## config.mk

```make
export PLATFORM = asap7
export DESIGN_NAME = cpu_reg_file_sb_flat
export DESIGN_NICKNAME = d
export VERILOG_FILES = /design/src/rtl/cpu_reg_file_sb_if.sv /design/src/rtl/cpu_reg_file_sb.sv /design/src/flat_wrapper.sv
export SDC_FILE = /design/constraint.sdc
export NUM_CORES = 1
export LEC_CHECK = 0
export ABC_AREA = 0
export BUFFER_PORTS_ARGS = -buffer_cell BUFx2_ASAP7_75t_R
export CAP_MARGIN = 25
export CELL_PAD_IN_SITES_DETAIL_PLACEMENT = 0
export CELL_PAD_IN_SITES_GLOBAL_PLACEMENT = 1
export CORE_MARGIN = 1
export CORE_UTILIZATION = 51
export CORNER = BC
export DETAILED_ROUTE_END_ITERATION = 8
export PLACE_DENSITY_LB_ADDON = 0.1
export SETUP_SLACK_MARGIN = 20.0
export SYNTH_ARGS = -nofsm -noshare
export SYNTH_HDL_FRONTEND = slang
export SYNTH_SLANG_ARGS = --single-unit
export TNS_END_PERCENT = 20
```

## constraint.sdc

```tcl
# times in ps, capacitances in fF
create_clock -name clk -period 270 [get_ports clk]
set_input_delay 13.5 -clock clk [delete_from_list [all_inputs] [get_ports clk]]
set_output_delay 13.5 -clock clk [all_outputs]
set_load 2 [all_outputs]
```

## src/rtl/cpu_reg_file_sb_if.sv

```systemverilog
// Decode/writeback bus of the scoreboarded register file: read ports, write port and
// pending-write marks. Decode and writeback use the master modport; the register file uses slave.
interface cpu_reg_file_sb_if #(
  parameter int XLEN       = 32,
  parameter int READ_PORTS = 2
);
  logic                         ready;
  logic [5*READ_PORTS-1:0]      addr_rd;
  logic [XLEN*READ_PORTS-1:0]   data_rd;
  logic [READ_PORTS-1:0]        busy_rd;
  logic                         wr;
  logic [4:0]                   addr_wr;
  logic [XLEN-1:0]              data_wr;
  logic                         mark;
  logic [4:0]                   addr_mark;

  modport master (
    input  ready, data_rd, busy_rd,
    output addr_rd, wr, addr_wr, data_wr, mark, addr_mark
  );

  modport slave (
    output ready, data_rd, busy_rd,
    input  addr_rd, wr, addr_wr, data_wr, mark, addr_mark
  );
endinterface

```

## src/rtl/cpu_reg_file_sb.sv

```systemverilog
// Register file with post-reset hardware clear, per-register pending-write scoreboard and
// combinational read ports. Define CPU_REG_FILE_BYPASS_EN for same-cycle write-to-read bypass.
module cpu_reg_file_sb #(
  parameter int XLEN           = 32,
  parameter bit MORE_REGISTERS = 1'b1,
  parameter int READ_PORTS     = 2
) (
  input  logic              clk,
  input  logic              rst,
  cpu_reg_file_sb_if.slave  bus
);

  localparam int REG_COUNT = MORE_REGISTERS ? 32 : 16;
  localparam int IDX_W     = MORE_REGISTERS ? 5 : 4;

  typedef enum logic {S_CLEAR, S_RUN} state_t;

  state_t                 state_q, state_d;
  logic [4:0]             ptr_q, ptr_d;
  logic                   clr_we;
  logic [XLEN-1:0]        regs [REG_COUNT];
  logic [REG_COUNT-1:0]   pending_q;
  logic                   run;
  logic                   wr_ok;
  logic                   mark_ok;

  // x0 is hardwired zero; addresses beyond the configured count do not exist.
  function automatic logic addr_valid(input logic [4:0] a);
    return (a != 5'd0) && (int'(a) < REG_COUNT);
  endfunction

  function automatic logic [IDX_W-1:0] to_idx(input logic [4:0] a);
    return a[IDX_W-1:0];
  endfunction

  assign run     = (state_q == S_RUN);
  assign wr_ok   = run && bus.wr   && addr_valid(bus.addr_wr);
  assign mark_ok = run && bus.mark && addr_valid(bus.addr_mark);
  assign bus.ready = run;

  always_ff @(posedge clk) begin
    if (rst) begin
      state_q <= S_CLEAR;
      ptr_q   <= 5'd1;
    end else begin
      state_q <= state_d;
      ptr_q   <= ptr_d;
    end
  end

  always_comb begin
    state_d = state_q;
    ptr_d   = ptr_q;
    clr_we  = 1'b0;
    case (state_q)
      S_CLEAR: begin
        clr_we = 1'b1;
        if (int'(ptr_q) == REG_COUNT - 1) state_d = S_RUN;
        else                              ptr_d   = ptr_q + 5'd1;
      end
      S_RUN: begin
        state_d = S_RUN;
      end
      default: begin
        state_d = S_CLEAR;
        ptr_d   = 5'd1;
      end
    endcase
  end

  // Storage has no reset; the clear walk zeroes x1..x(N-1) one per cycle.
  always_ff @(posedge clk) begin
    if (clr_we)     regs[to_idx(ptr_q)]       <= '0;
    else if (wr_ok) regs[to_idx(bus.addr_wr)] <= bus.data_wr;
  end

  // Mark is applied after the write so a same-edge write+mark leaves the bit set.
  always_ff @(posedge clk) begin
    if (rst) begin
      pending_q <= '0;
    end else begin
      if (wr_ok)   pending_q[to_idx(bus.addr_wr)]   <= 1'b0;
      if (mark_ok) pending_q[to_idx(bus.addr_mark)] <= 1'b1;
    end
  end

  always_comb begin
    bus.data_rd = '0;
    bus.busy_rd = '0;
    for (int i = 0; i < READ_PORTS; i++) begin
      if (run && addr_valid(bus.addr_rd[5*i +: 5])) begin
        bus.data_rd[XLEN*i +: XLEN] = regs[to_idx(bus.addr_rd[5*i +: 5])];
        bus.busy_rd[i]              = pending_q[to_idx(bus.addr_rd[5*i +: 5])];
`ifdef CPU_REG_FILE_BYPASS_EN
        if (wr_ok && (bus.addr_rd[5*i +: 5] == bus.addr_wr)) begin
          bus.data_rd[XLEN*i +: XLEN] = bus.data_wr;
          bus.busy_rd[i]              = mark_ok && (bus.addr_mark == bus.addr_wr);
        end
`endif
      end
    end
  end

endmodule

```

## src/flat_wrapper.sv

```systemverilog
// flat-port wrapper written by rule: the top's interface ports become plain ports
module cpu_reg_file_sb_flat 
#(
  parameter int XLEN           = 32,
  parameter bit MORE_REGISTERS = 1'b1,
  parameter int READ_PORTS     = 2
)
  (clk, rst, bus_ready, bus_data_rd, bus_busy_rd, bus_addr_rd, bus_wr, bus_addr_wr, bus_data_wr, bus_mark, bus_addr_mark);
  cpu_reg_file_sb_if #(.XLEN(XLEN), .READ_PORTS(READ_PORTS)) bus_i ();
  input  logic clk;
  input  logic rst;
  output wire logic [$bits(bus_i.ready)-1:0] bus_ready;
  output wire logic [$bits(bus_i.data_rd)-1:0] bus_data_rd;
  output wire logic [$bits(bus_i.busy_rd)-1:0] bus_busy_rd;
  input wire logic [$bits(bus_i.addr_rd)-1:0] bus_addr_rd;
  input wire logic [$bits(bus_i.wr)-1:0] bus_wr;
  input wire logic [$bits(bus_i.addr_wr)-1:0] bus_addr_wr;
  input wire logic [$bits(bus_i.data_wr)-1:0] bus_data_wr;
  input wire logic [$bits(bus_i.mark)-1:0] bus_mark;
  input wire logic [$bits(bus_i.addr_mark)-1:0] bus_addr_mark;
  assign bus_ready = bus_i.ready;
  assign bus_data_rd = bus_i.data_rd;
  assign bus_busy_rd = bus_i.busy_rd;
  assign bus_i.addr_rd = bus_addr_rd;
  assign bus_i.wr = bus_wr;
  assign bus_i.addr_wr = bus_addr_wr;
  assign bus_i.data_wr = bus_data_wr;
  assign bus_i.mark = bus_mark;
  assign bus_i.addr_mark = bus_addr_mark;
  cpu_reg_file_sb #(.XLEN(XLEN), .MORE_REGISTERS(MORE_REGISTERS), .READ_PORTS(READ_PORTS)) u_core (.clk(clk), .rst(rst), .bus(bus_i));
endmodule
```

==> results.toml, run 1 <==
[outcome]
status = "finished, violations left"
violations = "setup timing"

[synth]
synthCells = 7340
syn_avg_cell_area_sq_um = 0.121
syn_area_sq_um = 886
ys_seq_area_frac = 0.349
synth_warnings = 1
ys_ff_latch = 1061
synth_area_leaders = "DFFHQNx1 (35%), AO21x1 (11%), NAND2x1 (10%), OA21x2 (10%), AND2x2 (6.5%)"
yosys.area.top_type = "DFFHQNx1"
yosysTopAreaCellShare = 0.349
synth.distinct_cells = 41
syn-num-nets = 7396

[flow_run]
maxCapViolCount = 0

[floorplan]
ios = 123
die-area_sq_mm = 0.00191
die_w_um = 43.7
die_h_um = 43.7
row_count = 154
core_area_sq_mm = 0.00173
start_util = 0.512

[layout]
layout.nets = 7823
final_common_cell = "AO21x1"
layout_common_cells = "AO21x1 (1,067), DFFHQNx1 (1,060), NAND2x1 (941)"
drive_gt1_frac = 0.448
diodes = 0
area_growth_pct = 12.7

[cts]
cts_made_buffers = 58
clockRootBuffer = "BUFx8"
cts_tree = "built"
clkSinkCount = 1061
clk_pin_slew_ps = 19
htree_levels = 2
insertion_delay_ps = 92
clk_path_buf_depth = 3

[route]
vias = 75600
wl_per_cell_um = 3.82
drt-initial-drc-count = 2012
routed_wl_um = 31400
ant_nets = 0
drc = 0
via_per_inst = 9.21
drtPass1Iterations = 6

[worst_setup_path]
crit_fanout = 7
arrival_ps = 295
cp-start-kind = "flip-flop"
critPathCaptureType = "output port"
critPathKind = "flip-flop to output port"
cp_top_family = "buffers and inverters"
cp_slowest_stage_delay_ps = 45
cpMostUsedCell = "BUFx6f"
crit_required_ps = 257
ff2ff_path_depth = 13
cp_slowest_cell = "DFFHQNx1"
critical_path_depth = 9
cp_cell_sequence = "INVx2, BUFx6f, BUFx12f, AND2x6, NAND2x2, BUFx6f, OAI22x1, OA22x2, BUFx3"
critPathBufInv = 5

[pwr]
leakagePower_uw = 0.775
power.density_mw_per_mm2 = 17500
vdd_ir_drop_max_mv = 8.91

[sta]
period_share = 1.14
fin_crit_ps = 308
setup_slack_ps = -38.2
finalHoldViolations = 0
hold_ws_ps = 7.33
setup_viol = 958
grt_setup_unrepaired = "yes"
finalMaxSlewViolations = 0
timing.slew.headroom = 0.454
tightest_slew_ps = 175
skew_ps = 13.8
fmax_ghz = 3.25

[global_routing]
globalRouteTotalUtil = 0.180
grt-ovfl-total = 0
grt_pass1_vias = 60700
grt_pass1_wl_um = 41100
grt_max_degree = 82

[placement]
routabilityCongestion = 0.619
dp_hpwl_um = 20000
place_ws_ps = -3.75
io_buffers = 122

[min_path]
holdCritPathClass = "primary input to flip-flop"
hold_depth = 8
stage by stage:
stage               TNS (ps)  area (sq um)  std cells  total power, uW   util
floorplan                  0           886       7340            11700      -
global placement       -3.55           903       7591            12200  0.522
detailed placement     -11.5           903       7591            12200  0.522
CTS                    -3506           967       8035            17300  0.559
global route          -13583           999       8202            17800  0.577
finish                -14646           999       8202            17500  0.577
what timing repair did:
| action | 4_1_cts | 5_1_grt |
|---|---|---|
| pin swaps | 162 | 113 |
| gates cloned | 2 | 47 |
| setup buffers | 142 | 120 |
| hold buffers | 191 | 0 |
| setup endpoints to repair | 369 | 1093 |
| resized for setup | 240 | 273 |
| endpoints found under the hold margin | 915 | 0 |
power by group:
part	internal (uW)	switching [uW]	total, uW
Clock	2690	2310	5010
Sequential	7270	760	8030
Combinational	2660	1780	4440
worst paths after layout:
check	from	end	slack, ps
max reg2reg	u_core.bus.ready$_SDFF_PP0_	u_core.regs[27][11]$_DFFE_PP_	-35
max	u_core.bus.ready$_SDFF_PP0_	bus_data_rd[19]	-38
min	bus_addr_mark[4]	u_core.pending_q[7]$_SDFF_PP0_	7
min reg2reg	u_core.regs[0][27]$_DFFE_PP_	u_core.regs[0][27]$_DFFE_PP_	40
state kept, by name, summed over array words and instances, names as in the netlist:
| register | flops |
|---|---|
| u_core.regs | 1024 |
| u_core.ptr_q | 5 |
| u_core.pending_q | 31 |
| u_core.bus.ready | 1 |
worst min-delay path, cell delays in order:
cell	delay [ps]
BUFx2	10
BUFx2	12
BUFx2	12
BUFx2	11
BUFx2	11
BUFx2	21
OR3x1	16
AOI21x1	7
kinds of logic (layout without fill, tap and decap cells):
kind of cell / count (synthesis) / count (layout) / synth area share
flip-flops: 1061 / 1061 / 0.349
AO/OA/AOI/OAI: 2737 / 2737 / 0.320
XOR/XNOR: 2 / 2 / 0.000362
AND/OR/NAND/NOR: 2484 / 2485 / 0.247
buffers and inverters: 1056 / 1531 / 0.0830
area by class of cell:
class	instances	area [sq um]
Clock inverter	15	1.81
Clock buffer	94	25.4
Inverter	310	13.7
Fill cell	9310	732
Timing Repair Buffer	1112	122
Multi-Input combinational cell	5224	515
Tap cell	386	11.3
Sequential cell	1061	309
synth_stat cells:
| cell | n |
|---|---|
| AO221x1 | 103 |
| BUFx6f | 15 |
| NAND2x1 | 1062 |
| NAND3x2 | 1 |
| NOR2x2 | 1 |
| AOI22x1 | 19 |
| NOR3x1 | 1 |
| AND4x1 | 50 |
| AOI211x1 | 7 |
| OA33x2 | 7 |
| OR2x2 | 145 |
| AO21x1 | 1070 |
| OR3x1 | 154 |
| OA31x2 | 1 |
| AO222x2 | 12 |
| DFFHQNx1 | 1061 |
| AOI21x1 | 33 |
| BUFx4 | 1 |
| BUFx2 | 618 |
| AO31x2 | 1 |
| OAI22x1 | 45 |
| AND2x2 | 655 |
| AND3x1 | 131 |
| AO33x2 | 7 |
| AND5x1 | 2 |
| OA211x2 | 389 |
| OA22x2 | 2 |
| BUFx12f | 12 |
| INVx1 | 310 |
| BUFx3 | 74 |
| NAND2x2 | 2 |
| OA21x2 | 872 |
| OAI21x1 | 19 |
| OR5x1 | 7 |
| BUFx4f | 26 |
| AO32x1 | 32 |
| AOI221x1 | 4 |
| XNOR2x2 | 2 |
| NOR2x1 | 241 |
| OR4x1 | 32 |
| AO22x1 | 114 |
layer usage:
layer / GRT usage / part of all wire / wire [um] / up-vias
M1: - / - / - / 26000
M2: 0.426 / 0.34 / 10700 / 42300
M3: 0.373 / 0.49 / 15200 / 6558
M4: 0.0514 / 0.15 / 4740 / 638
M5: 0.0223 / 0.021 / 658 / 23
M6: 0 / 0.0012 / 38 / 6
M7: 0 / 0.00013 / 4 / -
(Power assumes the default switching activity.)
==> run 2, diff against run 1 <==
- CORE_UTILIZATION: 51 -> 30
- SLEW_MARGIN: not set -> 40
==> results.toml, run 2 (same netlist as run 1, synthesis figures left out) <==
[outcome]
violations = "setup timing"
status = "finished, violations left"

[cts]
insertion_delay_ps = 86
clkSinkCount = 1061
cts_made_buffers = 67
clockRootBuffer = "BUFx16f"
clk_path_buf_depth = 3
clk_pin_slew_ps = 14
htree_levels = 3
cts_tree = "built"

[layout]
drive_gt1_frac = 0.458
reg_top3 = "u_core.regs: 1024 flops, u_core.pending_q: 31 flops, u_core.ptr_q: 5 flops"
regMostFlops = "u_core.regs"
layout_common_cells = "AO21x1 (1,067), DFFHQNx1 (1,060), NAND2x1 (968)"
final_common_cell = "AO21x1"
layout.nets = 8045
diodes = 0
nFillCells = 14200
area_growth_pct = 17.3
largest_reg_flops = 1024

[sta]
grt_setup_unrepaired = "yes"
setup_slack_ps = -39.7
fin_crit_ps = 310
final.setup.tns_ps = -7571
period_share = 1.15
timing.slew.headroom = 0.665
finalHoldViolations = 0
skew_ps = 11.7
finalMaxSlewViolations = 0
fmax_ghz = 3.23
setup_viol = 685
tightest_slew_ps = 107

[worst_setup_path]
cp_slowest_cell = "DFFHQNx1"
arrival_ps = 296
cp_cell_sequence = "INVx1, BUFx6f, BUFx12f, AND3x1, BUFx6f, OA211x2, OA33x2, BUFx6f"
cpMostUsedCell = "BUFx6f"
cp_top_family = "buffers and inverters"
crit_required_ps = 257
regToRegSetupSlack_ps = -29
critPathBufInv = 5
critPathKind = "flip-flop to output port"
cp-start-kind = "flip-flop"
critPathCaptureType = "output port"
crit_fanout = 7
cp_slowest_stage_delay_ps = 40

[floorplan]
ios = 123
row_count = 201
die-area_sq_mm = 0.00318
die_w_um = 56.4
core_area_sq_mm = 0.00295
die_h_um = 56.4
start_util = 0.301

[route]
ant_nets = 0
drt-initial-drc-count = 1447
drc = 0
routed_wl_um = 37300
via_per_inst = 8.86
wl_per_cell_um = 4.31
drtPass1Iterations = 4
vias = 76600

[global_routing]
globalRouteTotalUtil = 0.131
grt_max_degree = 44
grt_pass1_vias = 61300
grt_pass1_wl_um = 47700
grt-ovfl-total = 0

[placement]
io_buffers = 122
dp_hpwl_um = 24700
routabilityCongestion = 0.597

[pwr]
leakagePower_uw = 0.821
p_total_uw = 19000
vdd_ir_drop_max_mv = 12.7
power.density_mw_per_mm2 = 18300

[flow_run]
maxCapViolCount = 0

[min_path]
holdCritPathClass = "primary input to flip-flop"
run 2: metrics by stage:
| step | hold WS [ps] | util | cells | worst slack (ps) | cell area [sq um] |
|---|---|---|---|---|---|
| 2_1_floorplan | 24.9 | - | 7340 | 28.0 | 886 |
| 3_3_place_gp | 39.7 | 0.315 | 7972 | -6.72 | 929 |
| 3_5_place_dp | 39.8 | 0.315 | 7972 | -7.46 | 929 |
| 4_1_cts | 0.125 | 0.342 | 8467 | -55.6 | 1010 |
| 5_1_grt | 10.6 | 0.353 | 8644 | -51.6 | 1040 |
| 6_report | 17.2 | 0.353 | 8644 | -39.7 | 1040 |
run 2: final timing paths:
kind,startpoint,endpoint,depth (start not counted)
worst max register to register,u_core.bus.ready$_SDFF_PP0_,u_core.regs[11][6]$_DFFE_PP_,13
worst min-delay path,bus_data_wr[3],u_core.regs[6][3]$_DFFE_PP_,7
worst max-delay path,u_core.bus.ready$_SDFF_PP0_,bus_data_rd[25],8
worst min register to register,u_core.regs[0][6]$_DFFE_PP_,u_core.regs[0][6]$_DFFE_PP_,1
run 2: timing repair:
action,CTS,global route
pin swaps,152,127
resized for setup,251,233
setup endpoints to repair,763,976
hold endpoints to repair,1002,0
setup buffers,129,140
cloned,11,37
hold buffers,236,0
run 2: worst register-to-register path, stage by stage (launching register included):
cell,delay (ps)
DFFHQNx1,39
BUFx3,17
BUFx6f,12
BUFx6f,12
BUFx12f,13
BUFx12f,13
OR5x1,35
OA31x2,28
OR2x6,25
BUFx3,14
BUFx6f,13
BUFx3,35
NAND2x1,10
OA21x2,16
run 2: final cells by class:
class	count	area, sq um	share of cell area
clock buffers	101	35.9	0.0345
clock inverters	18	2.55	0.00245
inverters	310	13.7	0.0132
multi-input cells	5224	513	0.493
flip-flops and latches	1061	309	0.298
well taps	605	17.6	0.0170
repair buffers	1325	148	0.142
run 2: where the power goes:
| group | total [uW] | leakage, uW | switching (uW) | internal [uW] |
|---|---|---|---|---|
| clock network | 6490 | 0.0383 | 2490 | 4000 |
| logic | 4480 | 0.631 | 1810 | 2670 |
| registers | 8060 | 0.152 | 780 | 7280 |
run 2: per-layer routing:
layer | wire (um) | GRT usage
M7 | 0 | 0
M6 | 0 | 0
M5 | 572 | 0.0140
M4 | 3160 | 0.0298
M3 | 17600 | 0.261
M2 | 16000 | 0.331
==> run 3, diff against run 2 <==
- CORE_UTILIZATION: 30 -> 50
- SETUP_SLACK_MARGIN: 20.0 -> 15.0
- SLEW_MARGIN: 40 -> 20
==> results.toml, run 3 (same netlist as run 1, synthesis figures left out) <==
[cts]
cts_made_buffers = 58
clkSinkCount = 1061
insertion_delay_ps = 90
htree_levels = 2
clk_pin_slew_ps = 19
cts_tree = "built"
clockRootBuffer = "BUFx8"
clk_path_buf_depth = 3

[layout]
layout_common_cells = "AO21x1 (1,066), DFFHQNx1 (1,059), NAND2x1 (970)"
final_common_cell = "AO21x1"
area_growth_pct = 11.0
drive_gt1_frac = 0.437
largest_reg_flops = 1024
nFillCells = 9313
regMostFlops = "u_core.regs"
layout.nets = 7775
reg_top3 = "u_core.regs: 1024 flops, u_core.pending_q: 31 flops, u_core.ptr_q: 5 flops"
diodes = 0

[worst_setup_path]
arrival_ps = 290
cp_slowest_stage_delay_ps = 44
ff2ff_path_depth = 11
r2r-end = "u_core.regs[26][2]$_DFFE_PP_"
cp_top_family = "buffers and inverters"
crit_required_ps = 257
cp_slowest_cell = "AND2x2"
regToRegSetupSlack_ps = -11
r2r-start = "u_core.bus.ready$_SDFF_PP0_"
critPathBufInv = 5
cp_cell_sequence = "BUFx8, BUFx6f, AND2x2, BUFx6f, BUFx3, AO221x1, NOR2x1, OA33x2, BUFx3"
crit_fanout = 24
critPathCaptureType = "output port"
cp-start-kind = "primary input"
critPathKind = "primary input to output port"

[sta]
tightest_slew_ps = 166
finalMaxSlewViolations = 0
final.setup.tns_ps = -1561
grt_setup_unrepaired = "yes"
finalHoldViolations = 0
setup_slack_ps = -33.6
setup_viol = 154
skew_ps = 10.9
hold_ws_ps = 9.96
timing.slew.headroom = 0.483
fin_crit_ps = 304
fmax_ghz = 3.29
period_share = 1.12

[route]
drt-initial-drc-count = 1802
wl_m2_um = 10900
wl_m3_um = 14400
drtPass1Iterations = 5
vias = 74000
wl_m4_um = 4270
drc = 0
wl_per_cell_um = 3.72
ant_nets = 0
routed_wl_um = 30300
via_per_inst = 9.08

[placement]
io_buffers = 122
dp_hpwl_um = 20200
routabilityCongestion = 0.617

[floorplan]
die-area_sq_mm = 0.00195
core_area_sq_mm = 0.00176
die_h_um = 44.1
ios = 123
row_count = 155
die_w_um = 44.1
start_util = 0.504

[global_routing]
grt-ovfl-total = 0
globalRouteTotalUtil = 0.176
grt_pass1_wl_um = 41100
grt_pass1_vias = 60300
grt_max_degree = 54

[min_path]
min-delay-start = "bus_data_wr[15]"
hold_depth = 7
holdCritPathClass = "primary input to flip-flop"
whs_endpoint = "u_core.regs[9][15]$_DFFE_PP_"

[pwr]
leakagePower_uw = 0.747
power.density_mw_per_mm2 = 17800
vdd_ir_drop_max_mv = 9.63

[outcome]
status = "finished, violations left"
violations = "setup timing"

[flow_run]
maxCapViolCount = 0
[run 3: changes by cell type in the layout (fill, tap and decap cells not counted), sizes merged]
cell / delta
INV: -3
BUF: -267
AND3: -1
CKINVDC: -2
[run 3: power by group]
group | switching, uW | total, uW | internal, uW
clock | 2290 | 5080 | 2790
combinational | 1740 | 4350 | 2610
sequential | 785 | 8060 | 7270
total | 4810 | 17500 | 12700
[run 3: metal layers]
metal | track usage | up-vias | share of wire
M1 | - | 25900 | -
M2 | 0.420 | 41500 | 0.36
M3 | 0.356 | 6029 | 0.47
M4 | 0.0550 | 537 | 0.14
M5 | 0.0280 | 28 | 0.025
M6 | 0.000440 | 2 | 0.00082
M7 | 0.000368 | - | 0.00020
[run 3: final cells by class]
class / instances / area, sq um / share of cell area
Multi-Input combinational cell: 5223 / 512 / 0.520
Sequential cell: 1061 / 309 / 0.314
Tap cell: 388 / 11.3 / 0.0115
Clock inverter: 13 / 1.33 / 0.00135
Timing Repair Buffer: 1065 / 111 / 0.112
Clock buffer: 94 / 26.2 / 0.0266
Inverter: 310 / 13.7 / 0.0139
[run 3: timing repair]
item | in CTS | in global routing
endpoints found under the hold margin | 1043 | 5
pin swaps | 198 | 160
gates cloned | 0 | 12
resized for setup | 174 | 200
setup buffers | 115 | 84
hold buffers | 210 | 2
endpoints found under the setup margin | 190 | 674
[run 3: worst max path at each step]
stage / start / depth (start not counted) / endpoint
finish: bus_addr_rd[1] / 9 / bus_data_rd[12]
global route: u_core.regs[21][10]$_DFFE_PP_ / 7 / bus_data_rd[10]
CTS: u_core.regs[21][10]$_DFFE_PP_ / 7 / bus_data_rd[10]
detailed placement: bus_addr_rd[1] / 9 / bus_data_rd[22]
global placement: bus_addr_rd[1] / 9 / bus_data_rd[18]
floorplan: u_core.bus.ready$_SDFF_PP0_ / 9 / u_core.regs[12][4]$_DFFE_PP_
[run 3: per-stage QoR]
stage / std cells / instance area [sq um] / utilization / setup slack [ps] / power (uW)
finish: 8154 / 984 / 0.559 / -33.6 / 17500
global route: 8154 / 984 / 0.559 / -45.1 / 17800
global placement: 7624 / 905 / 0.514 / -7.75 / 12200
detailed placement: 7624 / 905 / 0.514 / -5.62 / 12200
floorplan: 7340 / 886 / - / 28.0 / 11700
CTS: 8056 / 965 / 0.548 / -43.7 / 17300
[run 3: worst register-to-register path, delay by kind of cell, from the launching register on]
| family | cells | stage delay, ps |
|---|---|---|
| AO/OA/AOI/OAI | 2 | 43 |
| AND/OR/NAND/NOR | 3 | 95 |
| flip-flops | 1 | 43 |
| buffers and inverters | 6 | 87 |
